--- src/rtl/jimbo_bus_arbiter_if.sv ---
// Requester and external-bus signals of the Jimbo nibble-bus arbiter.
// The arbiter takes the slave view; requesters and pad logic take the master view.
interface jimbo_bus_arbiter_if;
    logic        m0_req;
    logic        m0_we;
    logic [11:0] m0_addr;
    logic [3:0]  m0_wdata;
    logic [3:0]  m0_rdata;
    logic        m0_ack;

    logic        m1_req;
    logic        m1_we;
    logic [11:0] m1_addr;
    logic [3:0]  m1_wdata;
    logic [3:0]  m1_rdata;
    logic        m1_ack;

    logic [11:0] bus_addr;
    logic [3:0]  bus_data_out;
    logic [3:0]  bus_data_in;
    logic        bus_data_rw;

    modport slave (
        input  m0_req, m0_we, m0_addr, m0_wdata,
        input  m1_req, m1_we, m1_addr, m1_wdata,
        input  bus_data_in,
        output m0_rdata, m0_ack, m1_rdata, m1_ack,
        output bus_addr, bus_data_out, bus_data_rw
    );

    modport master (
        output m0_req, m0_we, m0_addr, m0_wdata,
        output m1_req, m1_we, m1_addr, m1_wdata,
        output bus_data_in,
        input  m0_rdata, m0_ack, m1_rdata, m1_ack,
        input  bus_addr, bus_data_out, bus_data_rw
    );
endinterface

--- src/rtl/jimbo_bus_arbiter.sv ---
// Round-robin arbiter sharing the external nibble bus between CPU (m0) and loader (m1).
// Each access: grant edge, WAIT_CYCLES+1 ACCESS cycles, one ACK cycle; requesters stall by holding req.
module jimbo_bus_arbiter #(
    parameter int WAIT_CYCLES = 1
) (
    input  logic                clk,
    input  logic                rst_n,
    jimbo_bus_arbiter_if.slave  bus
);
    typedef enum logic [1:0] {
        IDLE   = 2'd0,
        ACCESS = 2'd1,
        ACK    = 2'd2
    } state_t;

    localparam logic [2:0] WAIT_LAST = 3'(WAIT_CYCLES);

    state_t      state;
    state_t      state_nxt;
    logic        grant_id;
    logic        last_grant;
    logic        lat_we;
    logic [2:0]  wait_cnt;

    logic        any_req;
    logic        pick;
    logic        last_cycle;
    logic [11:0] win_addr;
    logic        win_we;
    logic [3:0]  win_wdata;

    assign any_req    = bus.m0_req | bus.m1_req;
    // m1 wins when it is alone, or when both ask and m0 was served last
    assign pick       = bus.m1_req & (~bus.m0_req | ~last_grant);
    assign last_cycle = (wait_cnt == WAIT_LAST);
    assign win_addr   = pick ? bus.m1_addr  : bus.m0_addr;
    assign win_we     = pick ? bus.m1_we    : bus.m0_we;
    assign win_wdata  = pick ? bus.m1_wdata : bus.m0_wdata;

    always_ff @(posedge clk) begin
        if (!rst_n) begin
            state <= IDLE;
        end else begin
            state <= state_nxt;
        end
    end

    always_comb begin
        state_nxt = state;
        case (state)
            IDLE:    if (any_req) state_nxt = ACCESS;
            ACCESS:  if (last_cycle) state_nxt = ACK;
            ACK:     state_nxt = IDLE;
            default: state_nxt = IDLE;
        endcase
    end

    // bus_addr doubles as the latched address, so it holds between accesses
    always_ff @(posedge clk) begin
        if (!rst_n) begin
            grant_id         <= 1'b0;
            last_grant       <= 1'b1;
            lat_we           <= 1'b0;
            wait_cnt         <= 3'd0;
            bus.bus_addr     <= 12'h000;
            bus.bus_data_out <= 4'h0;
            bus.m0_rdata     <= 4'h0;
            bus.m1_rdata     <= 4'h0;
        end else begin
            case (state)
                IDLE: begin
                    if (any_req) begin
                        grant_id     <= pick;
                        lat_we       <= win_we;
                        wait_cnt     <= 3'd0;
                        bus.bus_addr <= win_addr;
                        if (win_we) bus.bus_data_out <= win_wdata;
                    end
                end
                ACCESS: begin
                    wait_cnt <= wait_cnt + 3'd1;
                    if (last_cycle) begin
                        last_grant <= grant_id;
                        if (!lat_we) begin
                            if (grant_id) bus.m1_rdata <= bus.bus_data_in;
                            else          bus.m0_rdata <= bus.bus_data_in;
                        end
                    end
                end
                default: ;
            endcase
        end
    end

    assign bus.bus_data_rw = (state == ACCESS) & lat_we;
    assign bus.m0_ack      = (state == ACK) & ~grant_id;
    assign bus.m1_ack      = (state == ACK) &  grant_id;
endmodule

--- src/flat_wrapper.sv ---
// flat-port wrapper written by rule: the top's interface ports become plain ports
module jimbo_bus_arbiter_flat 
#(
    parameter int WAIT_CYCLES = 1
)
  (clk, rst_n, bus_m0_req, bus_m0_we, bus_m0_addr, bus_m0_wdata, bus_m1_req, bus_m1_we, bus_m1_addr, bus_m1_wdata, bus_bus_data_in, bus_m0_rdata, bus_m0_ack, bus_m1_rdata, bus_m1_ack, bus_bus_addr, bus_bus_data_out, bus_bus_data_rw);
  jimbo_bus_arbiter_if bus_i ();
  input  logic clk;
  input  logic rst_n;
  input wire logic [$bits(bus_i.m0_req)-1:0] bus_m0_req;
  input wire logic [$bits(bus_i.m0_we)-1:0] bus_m0_we;
  input wire logic [$bits(bus_i.m0_addr)-1:0] bus_m0_addr;
  input wire logic [$bits(bus_i.m0_wdata)-1:0] bus_m0_wdata;
  input wire logic [$bits(bus_i.m1_req)-1:0] bus_m1_req;
  input wire logic [$bits(bus_i.m1_we)-1:0] bus_m1_we;
  input wire logic [$bits(bus_i.m1_addr)-1:0] bus_m1_addr;
  input wire logic [$bits(bus_i.m1_wdata)-1:0] bus_m1_wdata;
  input wire logic [$bits(bus_i.bus_data_in)-1:0] bus_bus_data_in;
  output wire logic [$bits(bus_i.m0_rdata)-1:0] bus_m0_rdata;
  output wire logic [$bits(bus_i.m0_ack)-1:0] bus_m0_ack;
  output wire logic [$bits(bus_i.m1_rdata)-1:0] bus_m1_rdata;
  output wire logic [$bits(bus_i.m1_ack)-1:0] bus_m1_ack;
  output wire logic [$bits(bus_i.bus_addr)-1:0] bus_bus_addr;
  output wire logic [$bits(bus_i.bus_data_out)-1:0] bus_bus_data_out;
  output wire logic [$bits(bus_i.bus_data_rw)-1:0] bus_bus_data_rw;
  assign bus_i.m0_req = bus_m0_req;
  assign bus_i.m0_we = bus_m0_we;
  assign bus_i.m0_addr = bus_m0_addr;
  assign bus_i.m0_wdata = bus_m0_wdata;
  assign bus_i.m1_req = bus_m1_req;
  assign bus_i.m1_we = bus_m1_we;
  assign bus_i.m1_addr = bus_m1_addr;
  assign bus_i.m1_wdata = bus_m1_wdata;
  assign bus_i.bus_data_in = bus_bus_data_in;
  assign bus_m0_rdata = bus_i.m0_rdata;
  assign bus_m0_ack = bus_i.m0_ack;
  assign bus_m1_rdata = bus_i.m1_rdata;
  assign bus_m1_ack = bus_i.m1_ack;
  assign bus_bus_addr = bus_i.bus_addr;
  assign bus_bus_data_out = bus_i.bus_data_out;
  assign bus_bus_data_rw = bus_i.bus_data_rw;
  jimbo_bus_arbiter #(.WAIT_CYCLES(WAIT_CYCLES)) u_core (.clk(clk), .rst_n(rst_n), .bus(bus_i));
endmodule
--- config.mk ---
export PLATFORM = ihp-sg13g2
export DESIGN_NAME = jimbo_bus_arbiter_flat
export DESIGN_NICKNAME = d
export VERILOG_FILES = /design/src/rtl/jimbo_bus_arbiter_if.sv /design/src/rtl/jimbo_bus_arbiter.sv /design/src/flat_wrapper.sv
export SDC_FILE = /design/constraint.sdc
export NUM_CORES = 1
export LEC_CHECK = 0
export ABC_AREA = 0
export BUFFER_PORTS_ARGS = -buffer_cell sg13g2_buf_4
export CORE_MARGIN = 25
export CORE_UTILIZATION = 54
export DETAILED_ROUTE_END_ITERATION = 7
export PLACE_DENSITY = 0.87
export SETUP_SLACK_MARGIN = 0.4
export SYNTH_ARGS = -nofsm -noshare
export SYNTH_HDL_FRONTEND = slang
export SYNTH_SLANG_ARGS = --single-unit
--- constraint.sdc ---
create_clock -name clk -period 2.1 [get_ports clk]
set_clock_uncertainty 0.1 [all_clocks]
set_input_delay 0.315 -clock clk [delete_from_list [all_inputs] [get_ports clk]]
set_output_delay 0.315 -clock clk [all_outputs]
set_load 0.02 [all_outputs]
Yosys cells after proc, flatten, opt, wreduce, memory -nomap -nowiden
Cells that the tools add are included.
{"block": "word_totals", "register_bits": 32, "wordCells": 42}
{"block": "classes", "add_sub_neg": 1, "eq_ne": 5, "muxes": 8, "bitwise": 10, "reduce_logical": 9}
{"cell": "$mux W12", "count": 1}
{"cell": "$reduce_and A2 Y1", "count": 4}
{"cell": "$reduce_and A4 Y1", "count": 2}
{"cell": "$pmux W3 S2", "count": 1}
{"cell": "$and A1 B1 Y1", "count": 4}
{"cell": "$mux W2", "count": 2}
{"cell": "$mux W4", "count": 1}
{"cell": "$ne A2 B1 Y1 const B", "count": 2}
{"cell": "$not A1 Y1", "count": 4}
{"cell": "$pmux W2 S2", "count": 1}
{"cell": "$add A3 B1 Y3 const B", "count": 1}
{"cell": "$eq A3 B1 Y1 const B", "count": 1}
{"cell": "$mux W3", "count": 1}
{"cell": "$reduce_and A3 Y1", "count": 1}
{"cell": "$eq A2 B1 Y1 const B", "count": 1}
{"cell": "$eq A2 B2 Y1 const B", "count": 1}
{"cell": "$logic_not A2 Y1", "count": 1}
{"cell": "$or A1 B1 Y1", "count": 2}
{"cell": "$reduce_bool A2 Y1", "count": 1}
{"cell": "$mux W1", "count": 1}

Depth between registers and ports, before layout
Gate-level depths: netlist of the first run.
{"block": "depth", "ltp_word": 5, "ltp_mapped": 7, "ltp_nobuf": 5}

Worst setup path after synthesis of the first run
OpenSTA, ideal clock, no wires.
{"block": "synth_timing", "path_type": "input to register", "startpoint": "input bus_m1_req", "endpoint": "register, netlist name u_core.bus.bus_data_out[0]", "arrival_time_ns": 0.962, "required_time_ns": 1.883, "slack_ns": 0.921, "stages": 6, "path_cell_list": "inv_1 -> a21oi_1 -> buf_4 -> mux2_2 -> mux2_1 -> and2_1"}
{"block": "synth_between", "elab_chain_cells": 3, "word_cells_on_any_way": 5, "cone_classes": "mux (2); bitwise (2); reduce/logical (1)"}
{"item": "from (decl)", "line_no": "flat_wrapper.sv:14", "text": "input wire logic [$bits(bus_i.m1_req)-1:0] bus_m1_req;"}
{"item": "$and A1 B1 Y1", "line_no": "jimbo_bus_arbiter.sv:34", "text": "assign pick = bus.m1_req & (~bus.m0_req | ~last_grant);"}
{"item": "$mux W1", "line_no": "jimbo_bus_arbiter.sv:37", "text": "assign win_we = pick ? bus.m1_we : bus.m0_we;"}
{"item": "$reduce_and A3 Y1 (no source line)"}
Several ways; a longest one is shown, not always the timed one.
A chain may end at the register's enable or synchronous reset.

Worst setup path after layout of the first run
{"block": "layout_timing", "startpoint": "register u_core.state[0]", "endpoint": "register, netlist name u_core.bus.bus_addr[4]"}
{"block": "layout_between", "elab_chain_cells": 2}
{"item": "from (decl)", "line_no": "jimbo_bus_arbiter.sv:18", "text": "state_t state;"}
{"item": "from (signal assigned)", "line_no": "jimbo_bus_arbiter.sv:44", "text": "state <= state_nxt;"}
{"item": "$logic_not A2 Y1", "line_no": "jimbo_bus_arbiter.sv:70", "text": "case (state)"}
{"item": "$reduce_and A2 Y1 (no source line)"}
Every way passes these cells.

==> results of run 1 <==
[how the worst max path moves through the flow]
stage                                 start                                       to  slack (ns)  cells past startpoint
2_1_floorplan                    bus_m1_req  u_core.bus.bus_data_out[0]$_SDFFE_PN0P_        0.92                      6
4_1_cts        u_core.state[1]$_SDFFE_PN0P_      u_core.bus.bus_addr[4]$_SDFFE_PN0P_        0.72                      5
3_5_place_dp                     bus_m1_req  u_core.bus.bus_data_out[3]$_SDFFE_PN0P_        0.60                      7
5_1_grt        u_core.state[0]$_SDFFE_PN0P_      u_core.bus.bus_addr[4]$_SDFFE_PN0P_        0.63                      5
6_report       u_core.state[0]$_SDFFE_PN0P_      u_core.bus.bus_addr[4]$_SDFFE_PN0P_        0.73                      5
3_3_place_gp                     bus_m1_req  u_core.bus.bus_data_out[1]$_SDFFE_PN0P_        0.61                      7
[critical path, cell delays in order (launching register included)]
cell and delay, ns:
dfrbpq_1 0.23, nor2_2 0.13, nor2b_2 0.24, buf_1 0.27
mux2_1 0.22, and2_1 0.08
[final cells by class]
cell class                      instances  area [µm²]  share of cell area (%)
Timing Repair Buffer                   77        1050                    24.2
Tie cell                               32         232                    5.34
Inverter                                5        27.2                   0.626
Clock buffer                            9         131                    3.01
Multi-Input combinational cell        113        1340                    30.8
Sequential cell                        32        1570                    36.1
[metrics by stage]
| step | worst slack, ns | instances | power, µW | util [%] | cell area [µm²] |
|---|---|---|---|---|---|
| 5_1_grt | 0.629 | 268 | 1460 | 81.4 | 4350 |
| 6_report | 0.730 | 268 | 1410 | 81.4 | 4350 |
| 2_1_floorplan | 0.921 | 190 | 1030 | - | 3270 |
| 4_1_cts | 0.723 | 268 | 1420 | 81.4 | 4350 |
| 3_3_place_gp | 0.613 | 259 | 1120 | 78.9 | 4220 |
| 3_5_place_dp | 0.595 | 259 | 1130 | 78.9 | 4220 |
[cells by family after synthesis]
kind of cell	count (synthesis)
AOI/OAI and AO/OA	18
buffers and inverters	13
DFF	32
muxes	33
other	1
and+or+nand+nor	62
[cell usage after synthesis, types with 2 or more instances]
cell | instances | area [µm²]
a21oi_1 | 5 | 45.4
a22oi_1 | 2 | 21.7
and2_1 | 19 | 172
and3_1 | 2 | 25.4
buf_1 | 3 | 21.8
buf_2 | 2 | 18.1
buf_8 | 2 | 47.2
dfrbpq_1 | 32 | 1570
inv_1 | 5 | 27.2
mux2_1 | 32 | 581
nand2_1 | 12 | 87.1
nand2b_1 | 3 | 27.2
nand3_1 | 11 | 99.8
nor2_1 | 4 | 29.0
nor2b_1 | 3 | 27.2
nor2b_2 | 2 | 25.4
nor3_1 | 2 | 18.1
o21ai_1 | 11 | 99.8
[report_power, final]
part           total [µW]  switching (µW)  internal (µW)
clock                 290             134            156
combinational         231            93.3            137
sequential            889            17.5            871
total                1410             245           1160
[routing by layer]
| layer | wire length [µm] | part of all wire (%) | vias up |
|---|---|---|---|
| Metal5 | 0 | 0 | - |
| Metal4 | 18 | 0.28 | 0 |
| Metal3 | 2640 | 41 | 6 |
| Metal2 | 3790 | 59 | 539 |
| Metal1 | - | - | 755 |
[state kept, by name, summed over array words and instances, names as in the netlist]
name,cells
u_core.state,2
u_core.last_grant,1
u_core.lat_we,1
u_core.bus.m0_rdata,4
u_core.grant_id,1
u_core.wait_cnt,3
u_core.bus.m1_rdata,4
u_core.bus.bus_addr,12
u_core.bus.bus_data_out,4
==> results by group, run 1 <==
Outcome
  – Status: completed

Timing
  – Final Hold Fails: 0
  – Final worst path period share: 65.2%
  – Final hold slack: 0.165 ns
  – Max-fanout violation count: 0
  – Max Transition Viols Final: 0
  – Count of final setup violators: 0
  – Minimum clock period: 1.37 ns
  – Unrepaired setup endpoints after global routing: no
  – Slew headroom: 90.5%
  – Max Clock Freq: 730 MHz
  – Fin Setup TNS: 0 ns
  – Least-Margin Pin Slew: 0.238 ns

Floorplan
  – Die span in x: 125 µm
  – Num ports: 69
  – Tapcells: 0
  – Std cell rows: 19
  – Core area: 5340 µm²
  – Initial core utilization: 56.9%
  – Die Area: 15600 µm²
  – Chip Height: 125 µm

Critical path
  – Worst path required time: 2.11 ns
  – Flop-to-flop setup slack: 0.73 ns
  – CP Class: flip-flop to flip-flop
  – Critical Path Fanout Max: 8
  – CP endpoint kind: flip-flop
  – Setup crit start kind: flip-flop
  – RR Startpoint: u_core.state[0]$_SDFFE_PN0P_
  – FF-to-FF End: u_core.bus.bus_addr[4]$_SDFFE_PN0P_
  – Register-to-Register Path Depth: 5
  – CP Data Arrival Time: 1.38 ns

Final layout
  – Fill count: 204
  – Most frequent cells in the layout: 77 x buf_4, 32 x mux2_1, 32 x dfrbpq_1, 32 x tiehi, 19 x and2_1
  – # diodes: 0
  – Nets: 312
  – Area Overhead vs Synth: 43.0%
  – Proportion of layout cells with a drive suffix above 1: 31.3%
  – Commonest non-fill, non-tap cell in the layout: buf_4

Global route
  – GRT overflow: 0
  – First-pass GRT wire length: 9.70 mm
  – Vias in the first global route: 1389
  – GRT Max-Usage Layer: Metal2
  – Initial antenna violation count: 0
  – Global Route Usage Sum: 5.86%
  – Routing usage on Metal4: 0%
  – Metal3 GRT Util: 8.97%
  – Pin count of the biggest net entering global routing: 9
  – Metal2 global-route usage: 15.2%

Detailed routing
  – Avg Vias per Cell: 4.85
  – Detailed router's first-iteration violation count: 54
  – DR vias: 1300
  – Drt pass-1 iters: 3
  – ANT nets after route: 0
  – Drt total wl: 6.45 mm
  – Residual DRC: 0
  – WL/cell: 24.1 µm

Synthesis
  – Post-synthesis sequential area ratio: 51.6%
  – Mux cell area share after synthesis: 19.7%
  – Simple-gate share of the synthesized area: 18.7%
  – Mean Syn Cell Area: 19.1 µm²
  – Complex-gate fraction of the synthesized area: 5.49%
  – Xor and xnor area share after synthesis: 0%
  – Mapped Cells: 159
  – Synth Register Bits: 32
  – Unique masters post-synth: 25
  – Ys Warns: 1
  – Post-synthesis instance area: 3040 µm²
  – Ys flop type: dfrbpq_1
  – Largest family of logic cells by synthesized area: multiplexers

Pwr
  – PwrDens: 324 nW/µm²
  – Leak: 0.0991 µW
  – Maximum vdd drop: 3.46 mV

Min path
  – Hold Path End: u_core.bus.m0_rdata[0]$_SDFFE_PN0P_
  – HP Start: bus_bus_data_in[0]
  – Hold crit path type: input port to flip-flop
  – Hold path depth: 3

Clocking
  – CTS tree: built
  – TritonCTS buffer count: 9
  – Postcts setup bufs: 0
  – Latest clock arrival within the worst-skew pair: 0.22 ns
  – Root cell of the clock tree: buf_4
  – Worst-path clk slew: 0.04 ns
  – CTS sink cnt: 32
  – Post-CTS sizing: 0
  – Max Root-Sink Buffers: 2
  – Cts hold-fix bufs: 0
  – H-tree Lvls: 3

Placed design
  – Placer congestion estimate: 0.567
  – DP HPWL: 5.53 mm
  – Port Buffers: 68

Run
  – Max-cap violations: 0
Note: power is estimated with default switching activity, not from simulation.
==> inputs of run 2 (changes only) <==
ABC_AREA = 1   (was 0)
CORE_UTILIZATION = 50   (was 54)
PLACE_DENSITY = 0.81   (was 0.87)
clock period = 1.35 ns   (was 2.1 ns; I/O delays follow)
==> results by group, run 2 <==
Final layout
  – Reg with most FFs: u_core.bus.bus_addr
  – Utilization after layout: 85.6% (+4.2 points)
  – Commonest non-fill, non-tap cell in the layout: buf_4
  – Non-Filler Instances: 346 (+29%)
  – # diodes: 0 (unchanged)
  – Fill count: 210 (+2.9%)
  – Max FFs per register: 12 (unchanged)
  – Nets: 390 (+25%)
  – Most frequent cells in the layout: 77 x buf_4, 35 x nand2_1, 32 x tiehi, 28 x a21oi_1, 28 x dfrbpq_1
  – Area Overhead vs Synth: 65.9%
  – Proportion of layout cells with a drive suffix above 1: 41.3% (+10 points)

Synthesis
  – Mapped Cells: 205 (+29%)
  – Post-synth top cells: 47 x nand2_1, 39 x a21oi_1, 32 x dfrbpq_1, 17 x inv_1, 13 x nor2_1
  – Post-synthesis sequential area ratio: 52.4% (+0.81 points)
  – Unique masters post-synth: 22 (-12%)
  – Post-synthesis instance area: 2990 µm² (-1.6%)
  – Ys Warns: 1 (unchanged)
  – Largest area contributor in the netlist: dfrbpq_1
  – Yosys top cell area share: 52.4% (+0.81 points)
  – Most frequent cell after synthesis: nand2_1
  – Mean Syn Cell Area: 14.6 µm² (-24%)
  – Top cells by area, synth: dfrbpq_1 52%, a21oi_1 12%, nand2_1 11%, o21ai_1 3.6%, nor2_1 3.2%
  – Synth Register Bits: 32 (unchanged)
  – Ys flop type: dfrbpq_1

Clocking
  – CTS sink cnt: 32 (unchanged)
  – H-tree Lvls: 3 (unchanged)
  – Latest clock arrival within the worst-skew pair: 0.22 ns (about the same)
  – TritonCTS buffer count: 9 (unchanged)
  – Root cell of the clock tree: buf_4
  – Worst-path clk slew: 0.04 ns (about the same)
  – CTS tree: built
  – Max Root-Sink Buffers: 2 (unchanged)

Detailed routing
  – Drt total wl: 8.56 mm (+33%)
  – Residual DRC: 0 (unchanged)
  – WL/cell: 24.7 µm (+2.7%)
  – Detailed router's first-iteration violation count: 155 (+190%)
  – Drt pass-1 iters: 4 (+1)
  – ANT nets after route: 0 (unchanged)
  – DR vias: 1854 (+43%)
  – Avg Vias per Cell: 5.36 (+10%)

Pwr
  – Leak: 0.102 µW (+2.7%)
  – Comb pwr share: 21.0% (+4.6 points)
  – PwrDens: 474 nW/µm² (+46%)
  – Switching Share: 20.6% (+3.2 points)
  – Clock Power Share: 19.8% (-0.8 points)
  – Total power: 2350 µW (+67%)
  – Psw: 485 µW (+98%)
  – Sequential share of power: 59.3% (-3.7 points)
  – Maximum vdd drop: 3.33 mV (-3.9%)
  – Int Pwr: 1870 µW (+61%)

Timing
  – Max-fanout violation count: 0 (unchanged)
  – Final worst path period share: 80.1% (+15 points)
  – Final Hold Fails: 0 (unchanged)
  – Fin Setup TNS: 0 ns (unchanged)
  – Count of final setup violators: 0 (unchanged)
  – Slew headroom: 90.9% (+0.34 points)
  – Final hold slack: 0.0555 ns (-0.110 ns)
  – Minimum clock period: 1.08 ns (-0.289 ns)
  – Max Transition Viols Final: 0 (unchanged)
  – Unrepaired setup endpoints after global routing: yes
  – Least-Margin Pin Slew: 0.229 ns (-0.00851 ns)
  – Max Clock Freq: 925 MHz (+27%)

Floorplan
  – Core area: 5810 µm² (+8.7%)
  – Initial core utilization: 51.6% (-5.3 points)
  – Die Area: 16200 µm² (+3.8%)
  – Tapcells: 0 (unchanged)
  – Chip Height: 127 µm (+1.9%)
  – Num ports: 69 (unchanged)
  – Die span in x: 127 µm (+1.9%)
  – Std cell rows: 20 (+1)

Critical path
  – FF-to-FF End: u_core.bus.m1_rdata[3]$_SDFFE_PN0P_
  – CP endpoint kind: flip-flop
  – Setup crit start kind: flip-flop
  – Slowest Stage Delay on Critical Path: 0.20 ns (-0.07 ns)
  – Register-to-Register Path Depth: 8 (+3)
  – Worst path required time: 1.35 ns (-0.76 ns)
  – CP Class: flip-flop to flip-flop
  – Most used cell, CP: nand2_1
  – Crit path cell chain: inv_4 -> nor2_2 -> buf_1 -> nand4_1 -> buf_4 -> nand2_1 -> nand2_1 -> nor2b_1
  – CP Data Arrival Time: 1.08 ns (-0.30 ns)
  – Flop-to-flop setup slack: 0.27 ns (-0.46 ns)
  – RR Startpoint: u_core.state[0]$_SDFFE_PN0P_
  – CP top delay family: simple AND/OR/NAND/NOR gates
  – Critical Path Fanout Max: 4 (-4)
  – Buf+Inv Stages, Crit Path: 3 (+2)
  – CP max stage cell: dfrbpq_2

Placed design
  – Placer congestion estimate: 0.545 (-3.9%)
  – DP HPWL: 5.83 mm (+5.4%)
  – Dpl cells: 308 (+19%)
  – Port Buffers: 68 (unchanged)

Outcome
  – Status: completed

Global route
  – GRT overflow: 0 (unchanged)
  – Vias in the first global route: 1819 (+31%)
  – Initial antenna violation count: 0 (unchanged)
  – Global Route Usage Sum: 6.75% (+0.88 points)
  – Pin count of the biggest net entering global routing: 9 (unchanged)
  – First-pass GRT wire length: 11.7 mm (+21%)

Min path
  – Hold path depth: 3 (unchanged)
  – Hold crit path type: input port to flip-flop
  – Hold Path End: u_core.bus.bus_addr[0]$_SDFFE_PN0P_
  – HP Start: bus_m1_addr[0]

Run
  – Max-cap violations: 0 (unchanged)
[run 2: per-stage QoR]
| step | cell area, µm² | worst slack (ns) |
|---|---|---|
| finish | 4970 | 0.269 |
| global route | 4970 | 0.206 |
| CTS | 4720 | 0.316 |
| detailed placement | 4220 | 0.181 |
| global placement | 4220 | 0.182 |
| floorplan | 3220 | 0.430 |
[run 2: timing repair]
item,CTS,global route
pin swaps,15,9
setup buffers,22,7
hold buffers,0,0
resized for setup,40,27
setup endpoints to repair,30,35
[run 2: how the worst max path moves through the flow]
stage / startpoint / to / cells after the start
2_1_floorplan: u_core.state[0]$_SDFFE_PN0P_ / u_core.bus.bus_data_out[0]$_SDFFE_PN0P_ / 8
3_3_place_gp: bus_m0_req / u_core.bus.bus_addr[7]$_SDFFE_PN0P_ / 7
3_5_place_dp: bus_m1_req / u_core.lat_we$_SDFFE_PN0P_ / 8
4_1_cts: u_core.state[0]$_SDFFE_PN0P_ / bus_m0_ack / 3
5_1_grt: u_core.state[0]$_SDFFE_PN0P_ / bus_bus_data_rw / 5
6_report: u_core.state[0]$_SDFFE_PN0P_ / u_core.bus.m1_rdata[3]$_SDFFE_PN0P_ / 8
[run 2: power by group through the flow]
stage | sequential (µW) | clock, µW | combinational (µW)
after global placement | 1400 | 0 | 334
after detailed placement | 1410 | 0 | 338
after CTS | 1390 | 472 | 412
after global routing | 1400 | 510 | 531
after floorplan | 1430 | 0 | 137
final | 1400 | 465 | 494
[run 2: worst register-to-register path, stage by stage, from the launching register on]
cell      delay [ns]
dfrbpq_2        0.20
inv_4           0.04
nor2_2          0.09
buf_1           0.10
nand4_1         0.14
buf_4           0.13
nand2_1         0.05
nand2_1         0.06
nor2b_1         0.05
[run 2: routing by layer]
metal | vias up | GRT usage [%] | wire length (µm)
Metal1 | 937 | - | -
Metal3 | 70 | 10.2 | 3320
Metal5 | - | 0 | 0
Metal4 | 0 | 0.116 | 509
Metal2 | 847 | 17.6 | 4730
[run 2: kinds of logic after synthesis]
kind of cell / after synthesis / share of synthesized area [%]
AND/OR/NAND/NOR: 91 / 24.7
buffers and inverters: 29 / 6.79
XOR/XNOR: 1 / 0.485
flip-flops: 32 / 52.4
AO/OA/AOI/OAI: 51 / 15.5
other: 1 / 0.242
[run 2: cell type report]
| type | count | area, µm² | area share [%] |
|---|---|---|---|
| tie | 32 | 232 | 4.67 |
| sequential | 32 | 1570 | 31.7 |
| multi-input combinational | 143 | 1360 | 27.4 |
| inverter | 21 | 145 | 2.92 |
| clock buffer | 9 | 131 | 2.63 |
| timing repair buffer | 109 | 1520 | 30.6 |
==> inputs of run 3 (changes only) <==
ABC_AREA = 0   (was 1)
clock period = 1 ns   (was 1.35 ns; I/O delays follow)
==> results by group, run 3 (synthesized netlist as in run 1, its figures left out) <==
Outcome
  – Status: finished, violations left
  – Failing checks: setup timing

Pwr
  – Sequential share of power: 57.2% (-2.1 points)
  – Int Pwr: 2690 µW (+44%)
  – Comb pwr share: 21.8% (+0.8 points)
  – PwrDens: 628 nW/µm² (+33%)
  – Leak: 0.0991 µW (-2.7%)
  – Switching Share: 18.8% (-1.8 points)
  – Clock Power Share: 21.0% (+1.2 points)
  – Maximum vdd drop: 11.3 mV (+240%)
  – Psw: 620 µW (+28%)

Detailed routing
  – ANT nets after route: 0 (unchanged)
  – Avg Vias per Cell: 4.95 (-7.6%)
  – Drt total wl: 8.42 mm (-1.6%)
  – Routed wl Metal3: 3.40 mm (+2.4%)
  – Drt pass-1 iters: 4 (unchanged)
  – Routed Metal4 length: 150 µm (-71%)
  – Detailed router's first-iteration violation count: 157 (+1.3%)
  – DR vias: 1604 (-13%)
  – WL/cell: 26.0 µm (+5.1%)
  – DRT Metal2 WL: 4.87 mm (+2.9%)
  – Residual DRC: 0 (unchanged)

Final layout
  – Non-Filler Instances: 324 (-6.4%)
  – Nets: 363 (-6.9%)
  – Proportion of layout cells with a drive suffix above 1: 43.2% (+1.9 points)
  – # diodes: 0 (unchanged)
  – Max FFs per register: 12 (unchanged)
  – Most frequent cells in the layout: 52 x buf_4, 50 x buf_1, 32 x mux2_1, 32 x buf_8, 32 x tiehi
  – Fill count: 172 (-18%)
  – Utilization after layout: 90.1% (+4.5 points)
  – Commonest non-fill, non-tap cell in the layout: buf_4
  – Area Overhead vs Synth: 73.0%
  – Final std cell area, no fill: 5260 µm² (+5.9%)
  – Reg with most FFs: u_core.bus.bus_addr

Critical path
  – Setup crit start kind: flip-flop
  – CP Data Arrival Time: 1.09 ns (about the same)
  – CP Class: flip-flop to flip-flop
  – CP endpoint kind: flip-flop
  – Critical Path Fanout Max: 6 (+2)
  – Worst path required time: 1.00 ns (-0.35 ns)

Timing
  – Fin Setup TNS: -1.42 ns (-1.42 ns)
  – Max Transition Viols Final: 0 (unchanged)
  – Final worst slack: -0.0892 ns (-0.358 ns)
  – Count of final setup violators: 30 (+30)
  – Least-Margin Pin Slew: 0.191 ns (-0.0379 ns)
  – Max Clock Freq: 918 MHz (-0.78%)
  – Final worst path period share: 109% (+29 points)
  – Minimum clock period: 1.09 ns (+0.00849 ns)
  – Max-fanout violation count: 0 (unchanged)
  – Unrepaired setup endpoints after global routing: yes
  – Final Hold Fails: 0 (unchanged)
  – Slew headroom: 92.4% (+1.5 points)

Clocking
  – TritonCTS buffer count: 9 (unchanged)
  – CTS tree: built
  – Root cell of the clock tree: buf_4
  – Latest clock arrival within the worst-skew pair: 0.22 ns (about the same)
  – Worst-path clk slew: 0.04 ns (about the same)
  – H-tree Lvls: 3 (unchanged)
  – Max Root-Sink Buffers: 2 (unchanged)
  – CTS sink cnt: 32 (unchanged)

Global route
  – First-pass GRT wire length: 11.7 mm (-0.43%)
  – Pin count of the biggest net entering global routing: 9 (unchanged)
  – GRT overflow: 0 (unchanged)
  – Initial antenna violation count: 0 (unchanged)
  – Global Route Usage Sum: 6.73% (-0.015 points)
  – Vias in the first global route: 1603 (-12%)

Placed design
  – Dpl cells: 278 (-9.7%)
  – Port Buffers: 68 (unchanged)
  – Placer congestion estimate: 0.596 (+9.4%)
  – DP HPWL: 5.95 mm (+2.0%)
  – Placed Area: 4400 µm² (+4.3%)

Run
  – Max-cap violations: 0 (unchanged)

Floorplan
  – Num ports: 69 (unchanged)
  – Std cell rows: 20 (unchanged)
  – Die Area: 16400 µm² (+0.95%)
  – Chip Height: 128 µm (+0.47%)
  – Die span in x: 128 µm (+0.47%)
  – Initial core utilization: 52.0% (+0.49 points)
  – Core area: 5840 µm² (+0.63%)
  – Tapcells: 0 (unchanged)

Min path
  – Hold crit path type: input port to flip-flop
==> run 3: cell count changes in the layout (fill, tap and decap cells not counted), sizes merged, moves of 2 or more <==
cell    before  now
nand2       49   13
a21oi       39    5
mux2         0   33
buf        118  142
and2         0   19
inv         21    5
nor2        16    5
nor2b       10    5
a22oi        0    2
and3         0    2
nand2b       2    4
==> run 3: what timing repair did <==
item,in CTS,in global routing
setup endpoints to repair,59,59
setup buffers,22,10
resized for setup,58,21
hold endpoints to repair,3,2
pin swaps,8,10
==> run 3: area by class of cell <==
class                      instances  area, µm²  share of cell area (%)
clock buffer                      14        167                    3.17
inverter                           5       41.7                   0.793
sequential                        32       1620                    30.8
multi-input combinational        113       1390                    26.3
timing repair buffer             128       1810                    34.5
tie                               32        232                    4.41
==> run 3: worst max-delay path, stage by stage, from the launching register on <==
cell      delay, ns
dfrbpq_2       0.19
a21oi_2        0.13
buf_4          0.16
mux2_1         0.17
mux2_1         0.13
and2_1         0.09
==> run 3: path summary, 6_finish.rpt <==
path / start / end / slack (ns) / depth (start not counted)
worst max-delay path: u_core.last_grant$_SDFFE_PN1P_ / u_core.bus.bus_addr[11]$_SDFFE_PN0P_ / -0.09 / 5
worst min-delay path: bus_bus_data_in[2] / u_core.bus.m0_rdata[2]$_SDFFE_PN0P_ / 0.004 / 3
worst max register to register: u_core.last_grant$_SDFFE_PN1P_ / u_core.bus.bus_addr[11]$_SDFFE_PN0P_ / -0.09 / 5
worst min register to register: u_core.bus.m1_rdata[2]$_SDFFE_PN0P_ / u_core.bus.m1_rdata[2]$_SDFFE_PN0P_ / 0.21 / 2
==> run 3: stage by stage <==
stage                     setup slack (ns)  hold WS, ns  total power [µW]
after floorplan                    -0.0122        0.155              2190
after global placement              -0.102        0.181              2410
after detailed placement            -0.117        0.190              2420
after CTS                          -0.0617     -0.00412              3230
after global routing                -0.163     -0.00252              3430
final                              -0.0892      0.00392              3310
==> run 3: metal layers <==
metal / vias to the layer above / track usage, % / part of all wire, %
Metal3: 38 / 9.84 / 40
Metal1: 863 / - / -
Metal4: 0 / 0 / 1.8
Metal5: - / 0 / 0
Metal2: 703 / 18.1 / 58
==> run 3: power groups by stage <==
stage / clock [µW] / sequential [µW] / combinational [µW]
finish: 695 / 1890 / 720
global route: 763 / 1900 / 769
CTS: 706 / 1880 / 639
detailed placement: 0 / 1880 / 534
global placement: 0 / 1880 / 525
floorplan: 0 / 1910 / 275
